This design was run with modified .lib files in place of the original ASAP7 PDK's. Gate delays, capacitances and power were changed (see the excerpt below), so these are not the results of the original ASAP7. The PDK's .lef, .gds and wire RC files are unchanged.

File: src/rtl/reg_dump_reader.sv
// Walks the register file two registers per read cycle and streams (addr, data) words over valid/ready.
// Optional REG_DUMP_SKIP_ZERO_EN drops zero-valued words and adds a DumpCount output.
module reg_dump_reader #(
  parameter int NUM_REGS = 32,
  parameter int ADDR_W   = 5,
  parameter int DATA_W   = 32
) (
  input  logic              clk,
  input  logic              rst_n,
  input  logic              start,
  output logic [ADDR_W-1:0] rs1,
  output logic [ADDR_W-1:0] rs2,
  input  logic [DATA_W-1:0] Ru1,
  input  logic [DATA_W-1:0] Ru2,
  output logic [ADDR_W-1:0] DumpAddr,
  output logic [DATA_W-1:0] DumpData,
  output logic              DumpValid,
  input  logic              DumpReady,
  output logic              busy,
  output logic              done
`ifdef REG_DUMP_SKIP_ZERO_EN
  ,output logic [ADDR_W:0]  DumpCount
`endif
);

  typedef enum logic [2:0] {IDLE, READ, SEND_A, SEND_B, FIN} state_t;

  localparam logic [ADDR_W-1:0] LAST = ADDR_W'(NUM_REGS/2 - 1);
  localparam logic [ADDR_W-1:0] TWO  = ADDR_W'(2);

  state_t            state;
  logic [ADDR_W-1:0] k;
  logic [DATA_W-1:0] HoldB;
  logic              last_pair;

  assign last_pair = (k == LAST);
  assign busy      = (state != IDLE);

  // DumpData doubles as the holding register for the even word, so only HoldB is kept.
  always_ff @(posedge clk or negedge rst_n) begin
    if (!rst_n) begin
      state     <= IDLE;
      k         <= '0;
      HoldB     <= '0;
      rs1       <= '0;
      rs2       <= '0;
      DumpAddr  <= '0;
      DumpData  <= '0;
      DumpValid <= 1'b0;
      done      <= 1'b0;
`ifdef REG_DUMP_SKIP_ZERO_EN
      DumpCount <= '0;
`endif
    end else begin
      case (state)
        IDLE: begin
          if (start) begin
            state <= READ;
            k     <= '0;
            rs1   <= '0;
            rs2   <= ADDR_W'(1);
`ifdef REG_DUMP_SKIP_ZERO_EN
            DumpCount <= '0;
`endif
          end
        end

        READ: begin
          HoldB <= Ru2;
`ifdef REG_DUMP_SKIP_ZERO_EN
          if (Ru1 != '0) begin
            state     <= SEND_A;
            DumpValid <= 1'b1;
            DumpAddr  <= rs1;
            DumpData  <= Ru1;
          end else if (Ru2 != '0) begin
            state     <= SEND_B;
            DumpValid <= 1'b1;
            DumpAddr  <= rs2;
            DumpData  <= Ru2;
          end else if (last_pair) begin
            state <= FIN;
          end else begin
            state <= READ;
            k     <= k + ADDR_W'(1);
            rs1   <= rs1 + TWO;
            rs2   <= rs2 + TWO;
          end
`else
          state     <= SEND_A;
          DumpValid <= 1'b1;
          DumpAddr  <= rs1;
          DumpData  <= Ru1;
`endif
        end

        SEND_A: begin
          if (DumpReady) begin
`ifdef REG_DUMP_SKIP_ZERO_EN
            DumpCount <= DumpCount + (ADDR_W+1)'(1);
            if (HoldB != '0) begin
              state    <= SEND_B;
              DumpAddr <= rs2;
              DumpData <= HoldB;
            end else begin
              DumpValid <= 1'b0;
              if (last_pair) state <= FIN;
              else begin
                state <= READ;
                k     <= k + ADDR_W'(1);
                rs1   <= rs1 + TWO;
                rs2   <= rs2 + TWO;
              end
            end
`else
            state    <= SEND_B;
            DumpAddr <= rs2;
            DumpData <= HoldB;
`endif
          end
        end

        SEND_B: begin
          if (DumpReady) begin
            DumpValid <= 1'b0;
`ifdef REG_DUMP_SKIP_ZERO_EN
            DumpCount <= DumpCount + (ADDR_W+1)'(1);
`endif
            if (last_pair) state <= FIN;
            else begin
              state <= READ;
              k     <= k + ADDR_W'(1);
              rs1   <= rs1 + TWO;
              rs2   <= rs2 + TWO;
            end
          end
        end

        FIN: begin
          // First FIN cycle raises done; the second drops it and returns to IDLE.
          if (!done) begin
            done <= 1'b1;
          end else begin
            done  <= 1'b0;
            state <= IDLE;
            k     <= '0;
            rs1   <= '0;
            rs2   <= '0;
          end
        end

        default: state <= IDLE;
      endcase
    end
  end

endmodule

File: config.mk
export PLATFORM = asap7
export DESIGN_NAME = reg_dump_reader
export DESIGN_NICKNAME = d
export VERILOG_FILES = /design/src/rtl/reg_dump_reader.sv
export SDC_FILE = /design/constraint.sdc
export NUM_CORES = 1
export LEC_CHECK = 0
export BC_NLDM_LIB_FILES = /design/modified/asap7sc7p5t_AO_RVT_FF_nldm_211120.lib /design/modified/asap7sc7p5t_INVBUF_RVT_FF_nldm_220122.lib /design/modified/asap7sc7p5t_OA_RVT_FF_nldm_211120.lib /design/modified/asap7sc7p5t_SIMPLE_RVT_FF_nldm_211120.lib /design/modified/asap7sc7p5t_SEQ_RVT_FF_nldm_220123.lib
export BUFFER_PORTS_ARGS = -buffer_cell BUFx2_ASAP7_75t_R
export CAP_MARGIN = 15
export CORE_ASPECT_RATIO = 1.1
export CORE_MARGIN = 1.5
export CORE_UTILIZATION = 45
export CORNER = BC
export DETAILED_ROUTE_END_ITERATION = 7
export GPL_TIMING_DRIVEN = 0
export HOLD_SLACK_MARGIN = 6.0
export PLACE_DENSITY = 0.71
export SLEW_MARGIN = 5
export SYNTH_ARGS = -nofsm -noshare
export SYNTH_HDL_FRONTEND = slang
export SYNTH_SLANG_ARGS = --single-unit
File: constraint.sdc
# times in ps, capacitances in fF
create_clock -name clk -period 157 [get_ports clk]
set_input_delay 7.85 -clock clk [delete_from_list [all_inputs] [get_ports clk]]
set_output_delay 7.85 -clock clk [all_outputs]
set_load 1 [all_outputs]
File: asap7_excerpts/config.mk
# From asap7/config.mk (excerpt)
# The design's config.mk overrides what is set with ?=.
export DONT_USE_CELLS          = *x1p*_ASAP7* *xp*_ASAP7*
export DONT_USE_CELLS          += SDF* ICG*
export PLACE_DENSITY ?= 0.60
export MIN_ROUTING_LAYER       ?= M2
export MIN_CLK_ROUTING_LAYER   ?= M4
export MAX_ROUTING_LAYER       ?= M7
File: asap7_excerpts/tech.lef
# From asap7/lef/asap7_tech_1x_201209.lef (excerpt)
LAYER M1
  TYPE ROUTING ;
  DIRECTION VERTICAL ;
  PITCH 0.036 ;
  WIDTH 0.018 ;
END M1
LAYER M2
  TYPE ROUTING ;
  DIRECTION HORIZONTAL ;
  WIDTH 0.018 ;
  PITCH 0.045 0.036 ;
END M2
LAYER M3
  TYPE ROUTING ;
  DIRECTION VERTICAL ;
  PITCH 0.036 ;
  WIDTH 0.018 ;
END M3
LAYER M4
  TYPE ROUTING ;
  DIRECTION HORIZONTAL ;
  PITCH 0.048 ;
  WIDTH 0.024 ;
END M4
LAYER M5
  TYPE ROUTING ;
  DIRECTION VERTICAL ;
  PITCH 0.048 ;
  WIDTH 0.024 ;
END M5
LAYER M6
  TYPE ROUTING ;
  DIRECTION HORIZONTAL ;
  PITCH 0.064 ;
  WIDTH 0.032 ;
END M6
LAYER M7
  TYPE ROUTING ;
  DIRECTION VERTICAL ;
  PITCH 0.064 ;
  WIDTH 0.032 ;
  TYPE ROUTING ;
  DIRECTION VERTICAL ;
END M7
# From asap7/lef/asap7sc7p5t_28_R_1x_220121a.lef (excerpt)
SITE asap7sc7p5t
  CLASS CORE ;
  SIZE 0.054 BY 0.270 ;
END asap7sc7p5t
File: asap7_excerpts/setRC.tcl
# From asap7/setRC.tcl (excerpt)
# kohm/um and fF/um, for estimates until the routed wires are extracted.
set_layer_rc -layer M2 -resistance 4.62311E-02 -capacitance 1.84542E-01
set_layer_rc -layer M3 -resistance 3.63251E-02 -capacitance 1.53955E-01
set_layer_rc -layer M4 -resistance 2.03083E-02 -capacitance 1.89434E-01
set_layer_rc -layer M5 -resistance 1.93005E-02 -capacitance 1.71593E-01
set_layer_rc -layer M6 -resistance 1.18619E-02 -capacitance 1.76146E-01
set_layer_rc -layer M7 -resistance 1.25311E-02 -capacitance 1.47030E-01
set_wire_rc -signal -resistance 3.23151E-02 -capacitance 1.73323E-01
set_wire_rc -clock -resistance 5.13971E-02 -capacitance 1.44549E-01
File: asap7_excerpts/modified/cells.lib
/* modified .lib: these are not the original PDK's values */
/* Excerpt of the modified library that the flow read. It holds, for a selection of cell families,
   the type with the most instances after synthesis of the first run. It also covers part of the
   worst setup path after layout of the first run. Some of that path's arcs have their delay table,
   with only the index points near the path's slews and loads. Further tables are examples, with
   their first few index points only. Units and nominal conditions, the same in each file, are given
   once. Everything else is left out. */
/* /design/modified/asap7sc7p5t_AO_RVT_FF_nldm_211120.lib (modified) */
library (asap7sc7p5t_AO_RVT_FF_nldm_211120) {
  delay_model : table_lookup;
  capacitive_load_unit (1,ff);
  leakage_power_unit : "1pW";
  time_unit : "1ps";
  voltage_unit : "1V";
  nom_voltage : 0.77;
  lu_table_template (delay_template_7x7_x1) {
    variable_1 : input_net_transition;
    variable_2 : total_output_net_capacitance;
  }
  power_lut_template (power_template_7x7_x1) {
    variable_1 : input_transition_time;
    variable_2 : total_output_net_capacitance;
  }
  cell (AO21x1_ASAP7_75t_R) {
    area : 0.08748;
    leakage_power () {
      value : 55.7703;
    }
    pin (Y) {
      direction : output;
      function : "(A1 * A2) + (B)";
      internal_power () {
        related_pin : "B";
        when : "(!A1 * !A2)";
        rise_power (power_template_7x7_x1) {
          index_1 ("5, 10");
          index_2 ("0.72, 1.44, 2.88");
          values ( \
            "0.0971591, 0.10173, 0.105694", \
            "0.092494, 0.0962551, 0.100358" \
          );
        }
      }
    }
    pin (A1) {
      direction : input;
      capacitance : 0.657208;
      rise_capacitance : 0.657208;
      fall_capacitance : 0.648293;
    }
    pin (A2) {
      direction : input;
      capacitance : 0.672223;
      rise_capacitance : 0.672223;
      fall_capacitance : 0.672041;
    }
    pin (B) {
      direction : input;
      capacitance : 0.672531;
      rise_capacitance : 0.664427;
      fall_capacitance : 0.672531;
    }
  }
  cell (AOI21x1_ASAP7_75t_R) {
    area : 0.11664;
    pin (Y) {
      direction : output;
      function : "(!A1 * !B) + (!A2 * !B)";
      timing () {
        related_pin : "A2";
        timing_sense : negative_unate;
        timing_type : combinational;
        cell_rise (delay_template_7x7_x1) {
          index_1 ("10, 20, 40");
          index_2 ("0.72, 1.44");
          values ( \
            "5.00201, 6.0778", \
            "6.03316, 7.27611", \
            "7.51653, 9.0223" \
          );
        }
      }
    }
    pin (A1) {
      direction : input;
      capacitance : 1.31418;
      rise_capacitance : 1.29668;
      fall_capacitance : 1.31418;
    }
    pin (A2) {
      direction : input;
      capacitance : 1.15516;
      rise_capacitance : 1.15417;
      fall_capacitance : 1.15516;
    }
    pin (B) {
      direction : input;
      capacitance : 1.31612;
      rise_capacitance : 1.31612;
      fall_capacitance : 1.31348;
    }
  }
}
/* /design/modified/asap7sc7p5t_INVBUF_RVT_FF_nldm_220122.lib (modified) */
library (asap7sc7p5t_INVBUF_RVT_FF_nldm_211120) {
  lu_table_template (delay_template_7x7_x1) {
    variable_1 : input_net_transition;
    variable_2 : total_output_net_capacitance;
  }
  cell (BUFx2_ASAP7_75t_R) {
    area : 0.0729;
    leakage_power () {
      value : 59.1454;
    }
    pin (Y) {
      direction : output;
      function : "A";
      timing () {
        related_pin : "A";
        timing_sense : positive_unate;
        timing_type : combinational;
        cell_rise (delay_template_7x7_x1) {
          index_1 ("5, 10");
          index_2 ("1.44, 2.88");
          values ( \
            "11.5497, 13.6312", \
            "12.9375, 15.0137" \
          );
        }
      }
    }
    pin (A) {
      direction : input;
      capacitance : 0.761695;
      rise_capacitance : 0.761695;
      fall_capacitance : 0.761252;
    }
  }
  cell (INVx1_ASAP7_75t_R) {
    area : 0.04374;
    leakage_power () {
      value : 28.3761;
    }
    pin (Y) {
      direction : output;
      function : "!A";
      timing () {
        related_pin : "A";
        timing_sense : negative_unate;
        timing_type : combinational;
        cell_rise (delay_template_7x7_x1) {
          index_1 ("5, 10, 20");
          index_2 ("0.72, 1.44, 2.88");
          values ( \
            "4.01549, 5.54232, 8.53211", \
            "5.15819, 6.84248, 9.8188", \
            "6.77535, 9.01259, 12.538" \
          );
        }
      }
    }
    pin (A) {
      direction : input;
      capacitance : 0.909342;
      rise_capacitance : 0.909292;
      fall_capacitance : 0.909342;
    }
  }
}
/* /design/modified/asap7sc7p5t_OA_RVT_FF_nldm_211120.lib (modified) */
library (asap7sc7p5t_OA_RVT_FF_nldm_211120) {
  lu_table_template (delay_template_7x7_x1) {
    variable_1 : input_net_transition;
    variable_2 : total_output_net_capacitance;
  }
  power_lut_template (power_template_7x7_x1) {
    variable_1 : input_transition_time;
    variable_2 : total_output_net_capacitance;
  }
  cell (OA211x2_ASAP7_75t_R) {
    area : 0.11664;
    leakage_power () {
      value : 98.883;
    }
    pin (Y) {
      direction : output;
      function : "(A1 * B * C) + (A2 * B * C)";
      internal_power () {
        related_pin : "C";
        when : "(!A1 * A2 * B)";
        rise_power (power_template_7x7_x1) {
          index_1 ("5, 10");
          index_2 ("1.44, 2.88, 5.76");
          values ( \
            "0.188659, 0.193591, 0.201182", \
            "0.18691, 0.191675, 0.199331" \
          );
        }
      }
    }
    pin (A1) {
      direction : input;
      capacitance : 0.811749;
      rise_capacitance : 0.804958;
      fall_capacitance : 0.811749;
    }
    pin (A2) {
      direction : input;
      capacitance : 0.855629;
      rise_capacitance : 0.855101;
      fall_capacitance : 0.855629;
    }
    pin (B) {
      direction : input;
      capacitance : 0.655525;
      rise_capacitance : 0.655525;
      fall_capacitance : 0.645436;
    }
    pin (C) {
      direction : input;
      capacitance : 0.670891;
      rise_capacitance : 0.670891;
      fall_capacitance : 0.658713;
    }
  }
  cell (OA21x2_ASAP7_75t_R) {
    area : 0.10206;
    pin (Y) {
      direction : output;
      function : "(A1 * B) + (A2 * B)";
      timing () {
        related_pin : "A2";
        timing_sense : positive_unate;
        timing_type : combinational;
        cell_fall (delay_template_7x7_x1) {
          index_1 ("5, 10, 20");
          index_2 ("1.44, 2.88, 5.76");
          values ( \
            "8.78322, 10.0754, 12.2197", \
            "9.50971, 10.7754, 12.9177", \
            "11.0697, 12.3415, 14.4789" \
          );
        }
      }
    }
    pin (A1) {
      direction : input;
      capacitance : 0.927536;
      rise_capacitance : 0.91518;
      fall_capacitance : 0.927536;
    }
    pin (A2) {
      direction : input;
      capacitance : 0.972735;
      rise_capacitance : 0.972735;
      fall_capacitance : 0.972632;
    }
    pin (B) {
      direction : input;
      capacitance : 0.954481;
      rise_capacitance : 0.954481;
      fall_capacitance : 0.943878;
    }
  }
}
/* /design/modified/asap7sc7p5t_SIMPLE_RVT_FF_nldm_211120.lib (modified) */
library (asap7sc7p5t_SIMPLE_RVT_FF_nldm_250407) {
  lu_table_template (delay_template_7x7) {
    variable_1 : input_net_transition;
    variable_2 : total_output_net_capacitance;
  }
  cell (AND3x1_ASAP7_75t_R) {
    area : 0.08748;
    cell_leakage_power : 39.3342;
    leakage_power () {
      value : 39.3342;
    }
    pin (Y) {
      direction : output;
      function : "(A * B * C)";
      timing () {
        related_pin : "A";
        timing_sense : positive_unate;
        timing_type : combinational;
        cell_rise (delay_template_7x7) {
          index_1 ("5, 10");
          index_2 ("0.72, 1.44");
          values ( \
            "12.6672, 14.7259", \
            "13.677, 15.7243" \
          );
        }
      }
    }
    pin (A) {
      direction : input;
      capacitance : 0.725187;
      rise_capacitance : 0.724188;
      fall_capacitance : 0.725187;
    }
    pin (B) {
      direction : input;
      capacitance : 0.679816;
      rise_capacitance : 0.679816;
      fall_capacitance : 0.667416;
    }
    pin (C) {
      direction : input;
      capacitance : 0.716413;
      rise_capacitance : 0.716413;
      fall_capacitance : 0.703161;
    }
  }
  cell (NAND2x1_ASAP7_75t_R) {
    area : 0.08748;
    cell_leakage_power : 48.195;
    leakage_power () {
      value : 48.195;
    }
    pin (Y) {
      direction : output;
      function : "(!A) + (!B)";
      timing () {
        related_pin : "B";
        timing_sense : negative_unate;
        timing_type : combinational;
        cell_fall (delay_template_7x7) {
          index_1 ("10, 20");
          index_2 ("1.44, 2.88");
          values ( \
            "5.8742, 8.07847", \
            "7.26983, 10.0914" \
          );
        }
      }
    }
    pin (A) {
      direction : input;
      capacitance : 1.14372;
      rise_capacitance : 1.14372;
      fall_capacitance : 1.10803;
    }
    pin (B) {
      direction : input;
      capacitance : 1.14538;
      rise_capacitance : 1.14368;
      fall_capacitance : 1.14538;
    }
  }
  cell (NOR2x1_ASAP7_75t_R) {
    area : 0.08748;
    cell_leakage_power : 51.8364;
    leakage_power () {
      value : 51.8364;
    }
    pin (Y) {
      direction : output;
      function : "(!A * !B)";
      timing () {
        related_pin : "A";
        timing_sense : negative_unate;
        timing_type : combinational;
        cell_rise (delay_template_7x7) {
          index_1 ("5, 10");
          index_2 ("0.72, 1.44");
          values ( \
            "3.84408, 4.91434", \
            "4.53456, 5.63898" \
          );
        }
      }
    }
    pin (A) {
      direction : input;
      capacitance : 1.18749;
      rise_capacitance : 1.1475;
      fall_capacitance : 1.18749;
    }
    pin (B) {
      direction : input;
      capacitance : 1.20357;
      rise_capacitance : 1.20357;
      fall_capacitance : 1.20143;
    }
  }
  cell (OR2x2_ASAP7_75t_R) {
    area : 0.08748;
    pin (Y) {
      direction : output;
      function : "(A) + (B)";
      timing () {
        related_pin : "B";
        timing_sense : positive_unate;
        timing_type : combinational;
        cell_fall (delay_template_7x7) {
          index_1 ("5, 10");
          index_2 ("1.44, 2.88");
          values ( \
            "14.278, 16.4316", \
            "15.5898, 17.7472" \
          );
        }
      }
    }
    pin (A) {
      direction : input;
      capacitance : 0.57986;
      rise_capacitance : 0.567126;
      fall_capacitance : 0.57986;
    }
    pin (B) {
      direction : input;
      capacitance : 0.577762;
      rise_capacitance : 0.577762;
      fall_capacitance : 0.577186;
    }
  }
  cell (OR3x1_ASAP7_75t_R) {
    area : 0.08748;
    cell_leakage_power : 54.605;
    leakage_power () {
      value : 54.605;
    }
    pin (Y) {
      direction : output;
      function : "(A) + (B) + (C)";
    }
    pin (A) {
      direction : input;
      capacitance : 0.660232;
      rise_capacitance : 0.660232;
      fall_capacitance : 0.658992;
    }
    pin (B) {
      direction : input;
      capacitance : 0.619319;
      rise_capacitance : 0.607475;
      fall_capacitance : 0.619319;
    }
    pin (C) {
      direction : input;
      capacitance : 0.652731;
      rise_capacitance : 0.639495;
      fall_capacitance : 0.652731;
    }
  }
  cell (TIEHIx1_ASAP7_75t_R) {
    area : 0.04374;
    cell_leakage_power : 0.570798;
    leakage_power () {
      value : 0.570798;
    }
    pin (H) {
      direction : output;
      function : "1";
    }
  }
}
/* /design/modified/asap7sc7p5t_SEQ_RVT_FF_nldm_220123.lib (modified) */
library (asap7sc7p5t_SEQ_RVT_FF_nldm_220123) {
  lu_table_template (delay_template_7x7) {
    variable_1 : input_net_transition;
    variable_2 : total_output_net_capacitance;
  }
  power_lut_template (passive_power_template_7x1) {
    variable_1 : input_transition_time;
  }
  cell (DFFASRHQNx1_ASAP7_75t_R) {
    area : 0.37908;
    leakage_power () {
      value : 127.75;
    }
    pin (QN) {
      direction : output;
      function : "IQN";
      timing () {
        related_pin : "CLK";
        timing_sense : non_unate;
        timing_type : rising_edge;
        cell_rise (delay_template_7x7) {
          index_1 ("10, 20");
          index_2 ("1.44, 2.88, 5.76");
          values ( \
            "24.3606, 27.7434, 33.3555", \
            "25.9313, 29.3138, 34.9277" \
          );
        }
      }
    }
    pin (CLK) {
      direction : input;
      capacitance : 0.543404;
      rise_capacitance : 0.543404;
      fall_capacitance : 0.543195;
      internal_power () {
        when : "(!D * !RESETN * !SETN * !QN)";
        rise_power (passive_power_template_7x1) {
          index_1 ("5, 10, 20");
          values ( \
            "0.18063, 0.178016, 0.175485" \
          );
        }
      }
    }
    pin (D) {
      direction : input;
      capacitance : 0.673303;
      rise_capacitance : 0.673303;
      fall_capacitance : 0.670152;
    }
    pin (RESETN) {
      direction : input;
      capacitance : 0.867142;
      rise_capacitance : 0.867142;
      fall_capacitance : 0.864327;
    }
    pin (SETN) {
      direction : input;
      capacitance : 1.25762;
      rise_capacitance : 1.25508;
      fall_capacitance : 1.25762;
    }
    ff (IQN,IQNN) {
      clear : "!SETN";
      clocked_on : "CLK";
      next_state : "!D";
      preset : "!RESETN";
    }
  }
}
The following results are with the modified .lib, not the original.
Word-level counts from Yosys, hierarchy flattened
Index checks and enable logic that the tools add are counted.
{"block": "totals", "reg_bits": 89, "out_inout_bits": 50, "inputBits": 68, "elab_cells": 56}
{"block": "op_classes", "add_sub_neg": 3, "reduce_logical": 9, "mux": 25, "n_eq_ne": 10}
{"operator": "one-hot mux 32 bit (2 select lines)", "n": 1}
{"operator": "two-way mux 5 bit", "n": 10}
{"operator": "one-hot mux 5 bit (3 select lines)", "n": 3}
{"operator": "two-way mux 32 bit", "n": 1}
{"operator": "two-way mux 3 bit", "n": 5}
{"operator": "one-hot mux 3 bit (5 select lines)", "n": 1}
{"operator": "adder 5 x 2 -> 5 bit (second input constant)", "n": 2}
{"operator": "inequality test 2 bit (second input constant)", "n": 5}
{"operator": "one-hot mux 5 bit (2 select lines)", "n": 1}
{"operator": "== test 3 x 2 -> 1 bit (second input constant)", "n": 2}
{"operator": "nonzero test 3 bit", "n": 2}
{"operator": "adder 5 x 1 -> 5 bit (second input constant)", "n": 1}
{"operator": "== test 5 x 4 -> 1 bit (second input constant)", "n": 1}
{"operator": "AND reduction 5 bit", "n": 1}
{"operator": "AND reduction 2 bit", "n": 2}
{"operator": "AND reduction 4 bit", "n": 1}
{"operator": "nonzero test 2 bit", "n": 2}
{"operator": "== test 3 x 1 -> 1 bit (second input constant)", "n": 1}
{"operator": "== test 3 bit (second input constant)", "n": 1}
{"operator": "zero test 3 bit", "n": 1}
{"operator": "two-way mux 1 bit", "n": 2}
{"operator": "one-hot mux 1 bit (2 select lines)", "n": 1}

Logic depth before layout (Yosys ltp)
Gate-level depths: netlist of the first run.
{"block": "logic_depth", "depth_word": 4, "mapped_depth": 9, "mapped_depth_nobuf": 5}

Worst setup path before layout of the first run
OpenSTA, ideal clock, no wires.
{"block": "synth_path", "path_type": "register -> register", "from": "reg state[0]", "to": "reg DumpData[0]", "required_ps": 148.5, "synth_period_minus_slack_ps": 132.5, "setup_ps": 8.5, "arrival_ps": 124.0, "stages_incl_launch_ff": 9, "slack_ps": 24.5, "path_cell_list": "DFFASRHQNx1 -> BUFx6f -> NAND2x1 -> OR2x2 -> BUFx6f -> BUFx2 -> NAND2x1 -> OA211x2 -> AOI21x1"}
{"block": "synth_via", "elab_chain_len": 3, "word_cells_on_any_way": 6, "classes_between": "eq/ne: 3; mux: 1; reduce/logical: 2"}
{"item": "from (decl)", "line": "31", "text": "state_t state;"}
{"item": "from (signal assigned)", "line": "42", "text": "state <= IDLE;"}
{"item": "from (signal assigned)", "line": "58", "text": "state <= READ;"}
{"item": "from (signal assigned)", "line": "90", "text": "state <= SEND_A;"}
{"item": "== test 3 x 2 -> 1 bit or == test 3 x 1 -> 1 bit (tied branches)", "line": "55", "text": "case (state)"}
{"item": "inequality test 2 bit (no source line) or nonzero test 2 bit (tied branches)"}
{"item": "AND reduction 2 bit (no source line)"}
{"item": "to (signal assigned)", "line": "93", "text": "DumpData <= Ru1;"}
{"item": "to (signal assigned)", "line": "118", "text": "DumpData <= HoldB;"}
{"item": "to (decl)", "line": "16", "text": "output logic [DATA_W-1:0] DumpData,"}
Several ways; a longest one is shown, not always the timed one.
A chain may end at the register's enable or synchronous reset.

Worst setup path after layout of the first run
{"block": "layout_path", "from": "reg state[0]", "to": "reg DumpData[10]"}
The elaborated chain is that of the path after synthesis.

Cells and area after synthesis of the first run, for the excerpt's cell types
{"lib_cell": "DFFASRHQNx1", "n": 88, "area_um2": 33.359}
{"lib_cell": "INVx1", "n": 56, "area_um2": 2.449}
{"lib_cell": "AO21x1", "n": 48, "area_um2": 4.199}
{"lib_cell": "NAND2x1", "n": 44, "area_um2": 3.849}
{"lib_cell": "OA211x2", "n": 39, "area_um2": 4.549}
{"lib_cell": "NOR2x1", "n": 34, "area_um2": 2.974}
{"lib_cell": "AOI21x1", "n": 31, "area_um2": 3.616}
{"lib_cell": "BUFx2", "n": 13, "area_um2": 0.948}
{"lib_cell": "AND3x1", "n": 11, "area_um2": 0.962}
{"lib_cell": "OR3x1", "n": 9, "area_um2": 0.787}
{"lib_cell": "OA21x2", "n": 3, "area_um2": 0.306}
{"lib_cell": "OR2x2", "n": 3, "area_um2": 0.262}
{"lib_cell": "TIEHIx1", "n": 1, "area_um2": 0.044}
{"lib_cell": "types not in the excerpt (17)", "n": 45, "area_um2": 5.249}
{"lib_cell": "all cells", "n": 425, "area_um2": 63.554}

Cell delays on the worst setup path of the routed design of the first run
With extracted wires. A load is pins plus wire; the timer also models wire resistance, so a delay can differ from the table's value at that load.
{"block": "layout_path_start", "path_type": "register -> register", "launch_clk_at_ps": 45.1}
{"lib_cell": "DFFASRHQNx1", "pins": "CLK -> QN", "edges": "rise -> rise", "wire_delay_in_ps": 0.0, "input_slew_ps": 19.5, "fanout": 1, "load_cap_fF": 1.88, "arc_delay_ps": 26.8, "out_arrival_ps": 71.9}
{"lib_cell": "BUFx6f", "pins": "A -> Y", "edges": "rise -> rise", "wire_delay_in_ps": 0.2, "input_slew_ps": 12.5, "fanout": 8, "load_cap_fF": 9.36, "arc_delay_ps": 14.7, "out_arrival_ps": 86.8}
{"lib_cell": "NAND2x1", "pins": "B -> Y", "edges": "rise -> fall", "wire_delay_in_ps": 0.5, "input_slew_ps": 12.5, "fanout": 2, "load_cap_fF": 1.90, "arc_delay_ps": 6.9, "out_arrival_ps": 94.2}
{"lib_cell": "OR2x2", "pins": "B -> Y", "edges": "fall -> fall", "wire_delay_in_ps": 0.1, "input_slew_ps": 9.7, "fanout": 1, "load_cap_fF": 1.80, "arc_delay_ps": 16.0, "out_arrival_ps": 110.4}
{"lib_cell": "BUFx6f", "pins": "A -> Y", "edges": "fall -> fall", "wire_delay_in_ps": 0.1, "input_slew_ps": 8.0, "fanout": 8, "load_cap_fF": 9.13, "arc_delay_ps": 13.7, "out_arrival_ps": 124.2}
{"lib_cell": "OA21x2", "pins": "A2 -> Y", "edges": "fall -> fall", "wire_delay_in_ps": 0.9, "input_slew_ps": 11.4, "fanout": 1, "load_cap_fF": 1.77, "arc_delay_ps": 10.0, "out_arrival_ps": 135.1}
{"lib_cell": "BUFx6f", "pins": "A -> Y", "edges": "fall -> fall", "wire_delay_in_ps": 0.1, "input_slew_ps": 4.7, "fanout": 10, "load_cap_fF": 11.74, "arc_delay_ps": 13.2, "out_arrival_ps": 148.3}
{"lib_cell": "BUFx4f", "pins": "A -> Y", "edges": "fall -> fall", "wire_delay_in_ps": 2.0, "input_slew_ps": 14.4, "fanout": 10, "load_cap_fF": 13.81, "arc_delay_ps": 20.2, "out_arrival_ps": 170.5}
{"lib_cell": "AOI21x1", "pins": "A2 -> Y", "edges": "fall -> rise", "wire_delay_in_ps": 1.3, "input_slew_ps": 20.2, "fanout": 1, "load_cap_fF": 0.93, "arc_delay_ps": 6.4, "out_arrival_ps": 178.2}
{"lib_cell": "BUFx2", "pins": "A -> Y", "edges": "rise -> rise", "wire_delay_in_ps": 0.1, "input_slew_ps": 7.4, "fanout": 1, "load_cap_fF": 0.93, "arc_delay_ps": 11.4, "out_arrival_ps": 189.8}
{"block": "layout_path_end", "arrival_ps": 189.9, "required_ps": 195.0, "slack_ps": 5.1}

The following results are with the modified .lib, not the original.
==> results of run 1 <==
## Yosys cell counts (2+ instances only)
master	count	share of area (%)
NAND2x1_ASAP7_75t_R	44	6.1
INVx1_ASAP7_75t_R	56	3.9
NOR2x1_ASAP7_75t_R	34	4.7
AO32x1_ASAP7_75t_R	4	0.73
OR3x1_ASAP7_75t_R	9	1.2
DFFASRHQNx1_ASAP7_75t_R	88	52
AND2x2_ASAP7_75t_R	9	1.2
BUFx6f_ASAP7_75t_R	10	2.3
AO221x1_ASAP7_75t_R	4	0.92
OR4x1_ASAP7_75t_R	2	0.32
BUFx2_ASAP7_75t_R	13	1.5
OR2x2_ASAP7_75t_R	3	0.41
AOI21x1_ASAP7_75t_R	31	5.7
AO21x1_ASAP7_75t_R	48	6.6
BUFx3_ASAP7_75t_R	5	0.69
OA21x2_ASAP7_75t_R	3	0.48
OA211x2_ASAP7_75t_R	39	7.2
AND3x1_ASAP7_75t_R	11	1.5
## layout make-up
cell class | instances | area, um^2
Buffer | 29 | 3.018
Multi-Input combinational cell | 249 | 24.63
Inverter | 57 | 2.522
Sequential cell | 88 | 33.36
Fill cell | 632 | 38.96
Tap cell | 90 | 2.624
Clock inverter | 7 | 0.5540
Clock buffer | 9 | 0.9185
Tie cell | 89 | 3.893
Timing Repair Buffer | 355 | 26.65
## metal layers
layer  global-route usage (%)  vias to the layer above
M7                          0                        -
M6                          0                        0
M5                      3.436                        2
M4                      1.847                       92
M3                      18.57                      380
M2                      17.68                     3182
M1                          -                     2226
## layout by cell type (no fill, tap or decap), types with 3 or more instances in the layout
master	instances
OR2x2_ASAP7_75t_R	3
BUFx4_ASAP7_75t_R	9
BUFx3_ASAP7_75t_R	9
DFFASRHQNx1_ASAP7_75t_R	88
NOR2x1_ASAP7_75t_R	34
BUFx6f_ASAP7_75t_R	10
OA21x2_ASAP7_75t_R	3
NAND2x1_ASAP7_75t_R	44
AOI21x1_ASAP7_75t_R	31
OA211x2_ASAP7_75t_R	39
BUFx2_ASAP7_75t_R	361
AO32x1_ASAP7_75t_R	4
AND2x2_ASAP7_75t_R	9
OR3x1_ASAP7_75t_R	9
AO21x1_ASAP7_75t_R	48
AND3x1_ASAP7_75t_R	11
TIEHIx1_ASAP7_75t_R	88
AO221x1_ASAP7_75t_R	4
INVx1_ASAP7_75t_R	56
INVx3_ASAP7_75t_R	4
## state kept, by name, indices dropped and copies added (netlist names)
| signal | count |
|---|---|
| done | 1 |
| k | 5 |
| DumpAddr | 5 |
| state | 3 |
| HoldB | 32 |
| DumpValid | 1 |
| rs1 | 4 |
| rs2 | 5 |
| DumpData | 32 |
## power by group through the flow
stage	logic, mW	clock network [mW]	registers [mW]
2_1_floorplan	1.74	0	1.10
3_3_place_gp	2.18	0	1.13
3_5_place_dp	2.22	0	1.13
4_1_cts	2.50	0.477	1.12
5_1_grt	2.74	0.500	1.15
6_report	2.61	0.467	1.13
## what timing repair did
item | in CTS | in global routing
hold buffers | 149 | 84
resized for setup | 0 | 3
setup endpoints to repair | 0 | 7
hold endpoints to repair | 103 | 56
setup buffers | 0 | 3
## critical path, cell delays in order (launching register included)
cell,delay [ps]
DFFASRHQNx1_ASAP7_75t_R,27
BUFx6f_ASAP7_75t_R,15
NAND2x1_ASAP7_75t_R,7
OR2x2_ASAP7_75t_R,16
BUFx6f_ASAP7_75t_R,14
OA21x2_ASAP7_75t_R,10
BUFx6f_ASAP7_75t_R,13
BUFx4f_ASAP7_75t_R,20
AOI21x1_ASAP7_75t_R,6
BUFx2_ASAP7_75t_R,11
## worst max path at each step
stage | from | to | slack, ps | depth (start not counted)
final | state[0] | DumpData[10] | 5 | 9
after global routing | state[0] | DumpData[30] | 0.5 | 9
after CTS | state[0] | DumpData[5] | 2 | 9
after detailed placement | state[0] | DumpData[14] | 15 | 8
after global placement | state[0] | DumpData[13] | 16 | 8
after floorplan | state[0] | DumpData[0] | 24 | 8
## logic make-up (layout without fill, tap and decap cells)
kind of cell / count (synthesis) / after routing
AOI/OAI and AO/OA: 132 / 132
other: 2 / 89
DFF: 88 / 88
and+or+nand+nor: 117 / 117
buffers and inverters: 86 / 457
==> reports/metrics.cfg, run 1 <==
[status]
status = completed

[final_layout]
insertedDiodeCount = 0
layoutNonFillerInstCount = 973
fin_area_um2 = 98.17
final_layout_size_suffix_gt1_share_pct = 51.87
final_core_utilization_pct = 71.59
layout-area-overhead-vs-synth_pct = 54.46
final_net_count = 946

[pwr]
comb_power_share_pct = 62.1
p_clk_share_pct = 11.1
power_frac_seq_pct = 26.8
power_per_cell_area_nw_per_um2 = 42830
netSwitchingPower_mw = 2.198
internal_power_mw = 2.006
finalPower_mw = 4.204
power.leakage_nw = 34.51
sw_frac_of_total_pct = 52.28
vdd_drop_max_mv = 23.36

[setup_path]
criticalPathCategory = register to register
rrSetupSlack_ps = 5
cp_data_arrival_time_ps = 190
critPathCaptureType = register
critical_path.startpoint_type = register
crit-reg2reg-capture = DumpData[10]
worst_ep_required_time_ps = 195
r2r-start = state[0]
crit_fanout = 10
timing.reg2reg.worst_path_depth = 9

[routing]
initialDrtViolationCount = 130
drc_errors = 0
m4_wirelength_um = 130
via_count = 5882
finalWirelength_um = 1705
via_per_inst = 6.045
avgRoutedWirePerCell_um = 1.752
wl_m2_um = 573
wl_m3_um = 910
detail_route.first_pass.iterations = 4
final_antenna_net_count = 0

[placed_design]
dp_cells = 720
routability_congestion_estimate_from_global_placement = 0.5376
post_dp_cell_area_um2 = 79.32
post-dp-hpwl_um = 1081
dp_slack_ps = 14.59
place.port_buffers = 116

[logic_synthesis]
synth-xor-area-share_pct = 0
yosysSeqAreaShare_pct = 52.49
synth_cells = 425
flops_latches_synth = 88
mappedNetlistArea_um2 = 63.55
synth_compound_gate_area_share_pct = 22.28
fraction_of_the_mapped_netlist_area_in_simple_logic_gates_pct = 16.47
ys_types = 30
syn-mean-instance-area_um2 = 0.1495
post_synth_fa_ha_maj_area_fraction_pct = 0
largest_family_of_logic_cells_by_synthesized_area = compound AO/OA/AOI/OAI gates
synth_warnings = 1
synthFlopType = DFFASRHQNx1_ASAP7_75t_R
ys_async_sr_fraction_pct = 100.0

[sta]
finalHoldWorstSlack_ps = 8.431
hold_viol_final = 0
worst_pin_slew_ps = 59.81
setup_viol = 0
final_max_slew_viol_count = 0
post-route-min-period_ps = 151.9
timing.slew.headroom_pct = 81.31
final_cycle_share_pct = 96.74
timing.final.ws_setup_ps = 5.111
grt_setup_unrepaired = false
fmaxAchievable_mhz = 6584
setup_total_negative_slack_ps = 0
worst_clock_skew_ps = 3.776

[clock_network]
cts_buffers = 9
root_buffer = BUFx4_ASAP7_75t_R
clock-sinks = 88
cts_tree = done
clock_path_buffers = 2
clk_latency_ps = 46
clk_pin_slew_worst_paths_ps = 19
cts-htree-levels = 3

[global_routing]
largest_net_degree_at_the_start_of_global_routing = 40
grt_pass1_vias = 5232
grt_residual_overflow = 0
globalRouteTotalUtil_pct = 8.568
grt_first_pass_wirelength_um = 2510

[die]
design.core.area_um2 = 137.1
fp-row-count = 45
design.portCount = 118
die_y_um = 15.46
dieArea_um2 = 221.6
floorplan.initialDensity_pct = 46.35
die_width_um = 14.33

[run]
max-cap-violations = 0

[min_path]
hold_class = input pin to register
worstHoldEndpoint = state[1]
worst_hold_path.num_cells = 5
hold_path.startpoint = DumpReady

Note: power is estimated with default switching activity, not from simulation.
==> inputs of run 2 (changes only) <==
--- a/config.mk
+++ b/config.mk
@@ -5,6 +5,7 @@
 export SDC_FILE = /design/constraint.sdc
 export NUM_CORES = 1
 export LEC_CHECK = 0
+export ABC_AREA = 1
 export BC_NLDM_LIB_FILES = /design/modified/asap7sc7p5t_AO_RVT_FF_nldm_211120.lib /design/modified/asap7sc7p5t_INVBUF_RVT_FF_nldm_220122.lib /design/modified/asap7sc7p5t_OA_RVT_FF_nldm_211120.lib /design/modified/asap7sc7p5t_SIMPLE_RVT_FF_nldm_211120.lib /design/modified/asap7sc7p5t_SEQ_RVT_FF_nldm_220123.lib
 export BUFFER_PORTS_ARGS = -buffer_cell BUFx2_ASAP7_75t_R
 export CAP_MARGIN = 15
@@ -15,7 +16,7 @@
 export DETAILED_ROUTE_END_ITERATION = 7
 export GPL_TIMING_DRIVEN = 0
 export HOLD_SLACK_MARGIN = 6.0
-export PLACE_DENSITY = 0.71
+export PLACE_DENSITY = 0.7
 export SLEW_MARGIN = 5
 export SYNTH_ARGS = -nofsm -noshare
 export SYNTH_HDL_FRONTEND = slang
The following results are with the modified .lib, not the original.
==> run 2 against run 1 <==
Compared with the run above: register-to-register slack better by 2 ps; area after synthesis is 9.9% higher; cell count is 7.1% higher; setup slack better by 2.4 ps; largest cell class unchanged; die area is 7.8% higher; synthesized cell count is 17% higher.
==> reports/metrics.cfg, run 2 <==
[logic_synthesis]
syn-mean-instance-area_um2 = 0.1408
ys_async_sr_fraction_pct = 100.0
ys_types = 29
netlist_top_cells_area = DFFASRHQNx1_ASAP7_75t_R (48%), NOR2x1_ASAP7_75t_R (17%), AO21x1_ASAP7_75t_R (11%)
synth_top_area_share_pct = 47.78
synth_cells = 496
synth_warnings = 1
yosys.area.top_type = DFFASRHQNx1_ASAP7_75t_R
synth.top_cells.by_count = NOR2x1_ASAP7_75t_R (132), AO21x1_ASAP7_75t_R (88), DFFASRHQNx1_ASAP7_75t_R (88)
mappedNetlistArea_um2 = 69.82
synthMostInstantiatedCell = NOR2x1_ASAP7_75t_R
synthFlopType = DFFASRHQNx1_ASAP7_75t_R
yosysSeqAreaShare_pct = 47.78
flops_latches_synth = 88

[clock_network]
clk_latency_ps = 45
clock-sinks = 88
cts-htree-levels = 3
cts_buffers = 9
postCtsResizedCells = 0
clk_pin_slew_worst_paths_ps = 18
cts-hold-fix-buffers = 164
cts_tree = done
cts_setup_buffers = 0
clock_path_buffers = 2
root_buffer = BUFx4_ASAP7_75t_R

[routing]
via_count = 6001
m4_wirelength_um = 139
wl_m3_um = 879
final_antenna_net_count = 0
avgRoutedWirePerCell_um = 1.640
top_signal_layer_used = M5
finalWirelength_um = 1709
detail_route.first_pass.iterations = 3
drc_errors = 0
initialDrtViolationCount = 58
wl_m2_um = 606
via_per_inst = 5.759

[pwr]
power.leakage_nw = 36.22
power_per_cell_area_nw_per_um2 = 48410
vdd_drop_max_mv = 12.94

[setup_path]
criticalPathCategory = register to register
worst_ep_required_time_ps = 194
cp_data_arrival_time_ps = 186
critical_path.startpoint_type = register
rrSetupSlack_ps = 8
critPathCaptureType = register
crit_fanout = 10
timing.reg2reg.worst_path_depth = 8

[die]
die_y_um = 16.06
floorplan.initialDensity_pct = 46.53
dieArea_um2 = 239.0
die_width_um = 14.88
design.core.area_um2 = 150.1
fp-row-count = 47
design.portCount = 118

[global_routing]
largest_net_degree_at_the_start_of_global_routing = 43
grt_residual_overflow = 0
globalRouteTotalUtil_pct = 8.348
grt_pass1_vias = 5621
grt_first_pass_wirelength_um = 2632

[sta]
setup_viol = 0
hold_viol_final = 0
finalHoldWorstSlack_ps = 7.595
final_cycle_share_pct = 95.19
final_max_slew_viol_count = 0
worst_pin_slew_ps = 62.12
grt_setup_unrepaired = false
post-route-min-period_ps = 149.4
setup_total_negative_slack_ps = 0
worst_clock_skew_ps = 3.074
timing.slew.headroom_pct = 80.59
fmaxAchievable_mhz = 6691

[placed_design]
dp_cells = 795
routability_congestion_estimate_from_global_placement = 0.5363
post-dp-hpwl_um = 1159
place.port_buffers = 116

[final_layout]
layout-area-overhead-vs-synth_pct = 49.22
final_layout_size_suffix_gt1_share_pct = 46.52
insertedDiodeCount = 0
layoutNonFillerInstCount = 1042
reg.largest.list = DumpData x32, HoldB x32
final_net_count = 1012
most_common_library_cell_in_the_layout_ignoring_fill_and_taps = BUFx2_ASAP7_75t_R
final_cell_mix = BUFx2_ASAP7_75t_R (360), NOR2x1_ASAP7_75t_R (132), DFFASRHQNx1_ASAP7_75t_R (88), TIEHIx1_ASAP7_75t_R (88), AO21x1_ASAP7_75t_R (88)
final_core_utilization_pct = 69.43

[min_path]
worst_hold_path.num_cells = 5
hold_class = input pin to register

[run]
max-cap-violations = 0

[status]
status = completed

run 2: worst max-delay path, stage by stage, from the launching register on:
cell and delay, ps:
DFFASRHQNx1_ASAP7_75t_R 38, NAND2x1_ASAP7_75t_R 19, NOR2x1_ASAP7_75t_R 11, INVx3_ASAP7_75t_R 14
BUFx4f_ASAP7_75t_R 21, AO21x1_ASAP7_75t_R 9, BUFx2_ASAP7_75t_R 10, AO21x1_ASAP7_75t_R 7
BUFx2_ASAP7_75t_R 10
run 2: cells by family after synthesis:
logic type / Yosys count / share of synthesized area, %
compound gates: 139 / 19.36
other cells: 2 / 0.1253
simple gates: 166 / 22.43
buf+inv: 96 / 9.167
flops: 88 / 47.78
xor+xnor: 5 / 1.148
run 2: metal layers:
| metal | up-vias | GRT usage, % |
|---|---|---|
| M6 | 0 | 0 |
| M2 | 3204 | 17.83 |
| M4 | 83 | 1.687 |
| M7 | - | 0 |
| M5 | 0 | 3.372 |
| M3 | 348 | 17.68 |
| M1 | 2366 | - |
run 2: final cells by class:
cell class                      count  area, um^2
Tie cell                           89       3.893
Multi-Input combinational cell    310       29.98
Clock inverter                      3      0.1750
Clock buffer                       12       1.400
Inverter                           67       3.003
Buffer                             29       3.397
Fill cell                         747       45.88
Timing Repair Buffer              350       26.24
Sequential cell                    88       33.36
Tap cell                           94       2.741
run 2: where the power goes:
group / leakage (nW) / internal, mW / switching (mW)
clock network: 0.839 / 0.167 / 0.303
logic: 28.6 / 1.43 / 1.92
registers: 6.77 / 0.784 / 0.438
run 2: final timing paths:
check                          from      endpoint
setup / recovery           state[2]  DumpData[23]
hold / removal               Ru2[3]      HoldB[3]
setup reg to reg           state[2]  DumpData[23]
hold reg to reg              rs2[3]        rs2[3]
max in group asynchronous     rst_n   DumpData[4]
min in group asynchronous     rst_n     HoldB[15]
run 2: through the flow:
stage	worst slack [ps]	cell area (um^2)	power [mW]
after floorplan	32.17	73.63	3.607
after global placement	24.03	84.83	4.121
after detailed placement	23.47	85.70	4.171
after CTS	7.147	99.23	4.982
after global routing	1.305	104.2	5.278
final	7.555	104.2	5.043
==> inputs of run 3 (changes only) <==
--- a/config.mk
+++ b/config.mk
@@ -10,11 +10,10 @@
 export BUFFER_PORTS_ARGS = -buffer_cell BUFx2_ASAP7_75t_R
 export CAP_MARGIN = 15
 export CORE_ASPECT_RATIO = 1.1
-export CORE_MARGIN = 1.5
 export CORE_UTILIZATION = 45
 export CORNER = BC
 export DETAILED_ROUTE_END_ITERATION = 7
-export GPL_TIMING_DRIVEN = 0
+export GPL_TIMING_DRIVEN = 1
 export HOLD_SLACK_MARGIN = 6.0
 export PLACE_DENSITY = 0.7
 export SLEW_MARGIN = 5
The following results are with the modified .lib, not the original.
==> run 3 against run 2 <==
Compared with the run above: the run now ends with negative setup slack unresolved; critical path type unchanged; clock power increased by 16%; total power decreased by 1.4%; non-clock buffer count decreased by 14; sequential share of layout area increased by 0.55 points; sequential cell count unchanged; hold slack improved by 2.8 ps; design area decreased by 1.7%; first-iteration DRC count increased to 2.7 times the previous value; clock-buffer cell count increased by 1; combinational power decreased by 5%; via count decreased by 1.0%.
==> reports/metrics.cfg, run 3 (same netlist as run 2, synthesis figures left out) <==
[status]
status = complete, but fails checks
failed_checks = negative setup slack

[sta]
hold_viol_final = 0
worst_pin_slew_ps = 191.8
timing.final.ws_setup_ps = -18.59
finalHoldWorstSlack_ps = 10.36
post-route-min-period_ps = 175.6
final_cycle_share_pct = 111.8
final_max_slew_viol_count = 0
fmaxAchievable_mhz = 5695
timing.slew.headroom_pct = 40.06
worst_clock_skew_ps = 3.313
setup_viol = 14

[final_layout]
multiInputGateArea_um2 = 29.98
final_layout_size_suffix_gt1_share_pct = 45.78
layout.filler_cells = 783
final_net_count = 998
insertedDiodeCount = 0
regArea_um2 = 33.36
layoutNonFillerInstCount = 1031
layout-area-overhead-vs-synth_pct = 46.71
most_common_library_cell_in_the_layout_ignoring_fill_and_taps = BUFx2_ASAP7_75t_R
final_cell_mix = BUFx2_ASAP7_75t_R (350), NOR2x1_ASAP7_75t_R (132), DFFASRHQNx1_ASAP7_75t_R (88), TIEHIx1_ASAP7_75t_R (88), AO21x1_ASAP7_75t_R (88)
reg.largest.list = DumpData x32, HoldB x32

[die]
design.portCount = 118
design.core.area_um2 = 153.3
dieArea_um2 = 209.0
die_y_um = 15.06
floorplan.initialDensity_pct = 45.56
fp-row-count = 48
die_width_um = 13.88

[clock_network]
clock_path_buffers = 2
clock-sinks = 88
clk_latency_ps = 45
cts-htree-levels = 3
clk_pin_slew_worst_paths_ps = 20
cts_buffers = 9
root_buffer = BUFx4_ASAP7_75t_R
cts_tree = done

[setup_path]
crit_path_max_incr_delay_ps = 37
cp_cell_sequence = INVx3, NOR2x1, AND2x4, BUFx10, NOR2x1, AO21x1, BUFx2
crit_fanout = 65
most_frequent_cell_on_critical_path = NOR2x1_ASAP7_75t_R
criticalPathCategory = register to register
rrSetupSlack_ps = -19
cp_data_arrival_time_ps = 213
r2r-start = state[2]
crit-reg2reg-capture = HoldB[27]
worst_ep_required_time_ps = 195
slowest_library_cell_on_the_worst_path = DFFASRHQNx1_ASAP7_75t_R
critPathCaptureType = register
critical_path.startpoint_type = register
timing.reg2reg.worst_path_depth = 7

[pwr]
netSwitchingPower_mw = 2.638
p_clk_share_pct = 10.9
sw_frac_of_total_pct = 53.06
power_frac_seq_pct = 25.0
power.leakage_nw = 35.28
internal_power_mw = 2.334
comb_power_share_pct = 64.0
power_per_cell_area_nw_per_um2 = 48540
vdd_drop_max_mv = 14.43

[global_routing]
grt_pass1_vias = 5554
globalRouteTotalUtil_pct = 9.137
largest_net_degree_at_the_start_of_global_routing = 89
grt_residual_overflow = 0
grt_first_pass_wirelength_um = 2494

[placed_design]
post-dp-hpwl_um = 1015
routability_congestion_estimate_from_global_placement = 0.5669
dp_cells = 781
place.port_buffers = 116

[run]
max-cap-violations = 0

[routing]
via_per_inst = 5.760
finalWirelength_um = 1641
initialDrtViolationCount = 154
drc_errors = 0
via_count = 5939
final_antenna_net_count = 0
detail_route.first_pass.iterations = 4
avgRoutedWirePerCell_um = 1.592

[min_path]
hold_path.startpoint = Ru1[30]
worstHoldEndpoint = DumpData[30]
hold_class = input pin to register
worst_hold_path.num_cells = 6

## run 3: worst max-delay path: cells and delay by family (launching register included)
| kind | cells | cell delay, ps |
|---|---|---|
| AOI/OAI and AO/OA | 1 | 8 |
| buffers and inverters | 3 | 41 |
| DFF | 1 | 37 |
| and+or+nand+nor | 3 | 33 |
## run 3: per-layer routing
metal	up-vias	GRT usage (%)	wire length, um
M3	332	19.54	861
M1	2339	-	-
M2	3176	19.03	565
M4	92	2.766	128
M7	-	0	0
M6	0	0	0
M5	0	3.254	86
## run 3: metrics by stage
step	total power, mW	setup TNS (ps)	cell area (um^2)	util, %	worst slack, ps
after floorplan	3.607	0	73.63	-	32.17
after global placement	3.942	0	83.32	54.37	22.15
after detailed placement	3.993	0	83.32	54.37	21.84
after CTS	4.871	0	97.12	63.37	12.74
after global routing	5.177	-162.0	102.4	66.84	-15.98
final	4.972	-176.4	102.4	66.84	-18.59
## run 3: how the worst max path moves through the flow
stage / from / endpoint / slack [ps] / cells past startpoint
after global placement: state[1] / rs2[3] / 22 / 6
after global routing: state[2] / HoldB[28] / -16 / 7
after CTS: state[2] / DumpData[10] / 13 / 8
final: state[2] / HoldB[27] / -19 / 7
after detailed placement: state[1] / rs2[3] / 22 / 6
after floorplan: state[2] / DumpData[20] / 32 / 8
## run 3: area by class of cell
type,count,area share (%)
multi-input combinational,310,29.26
timing repair buffer,365,26.77
inverter,67,2.932
sequential,88,32.56
tie,89,3.800
clock inverter,3,0.1708
clock buffer,13,1.765
tap,96,2.733
## run 3: power groups by stage
stage | clock network, mW | registers (mW) | logic, mW
CTS | 0.552 | 1.24 | 3.08
floorplan | 0 | 1.19 | 2.41
global route | 0.572 | 1.27 | 3.34
global placement | 0 | 1.24 | 2.70
finish | 0.544 | 1.24 | 3.18
detailed placement | 0 | 1.25 | 2.74
## run 3: what timing repair did
action / CTS / global route
endpoints found under the setup margin: 0 / 12
hold endpoints to repair: 158 / 56
setup buffers: 0 / 1
hold buffers: 162 / 71
resized for setup: 0 / 2
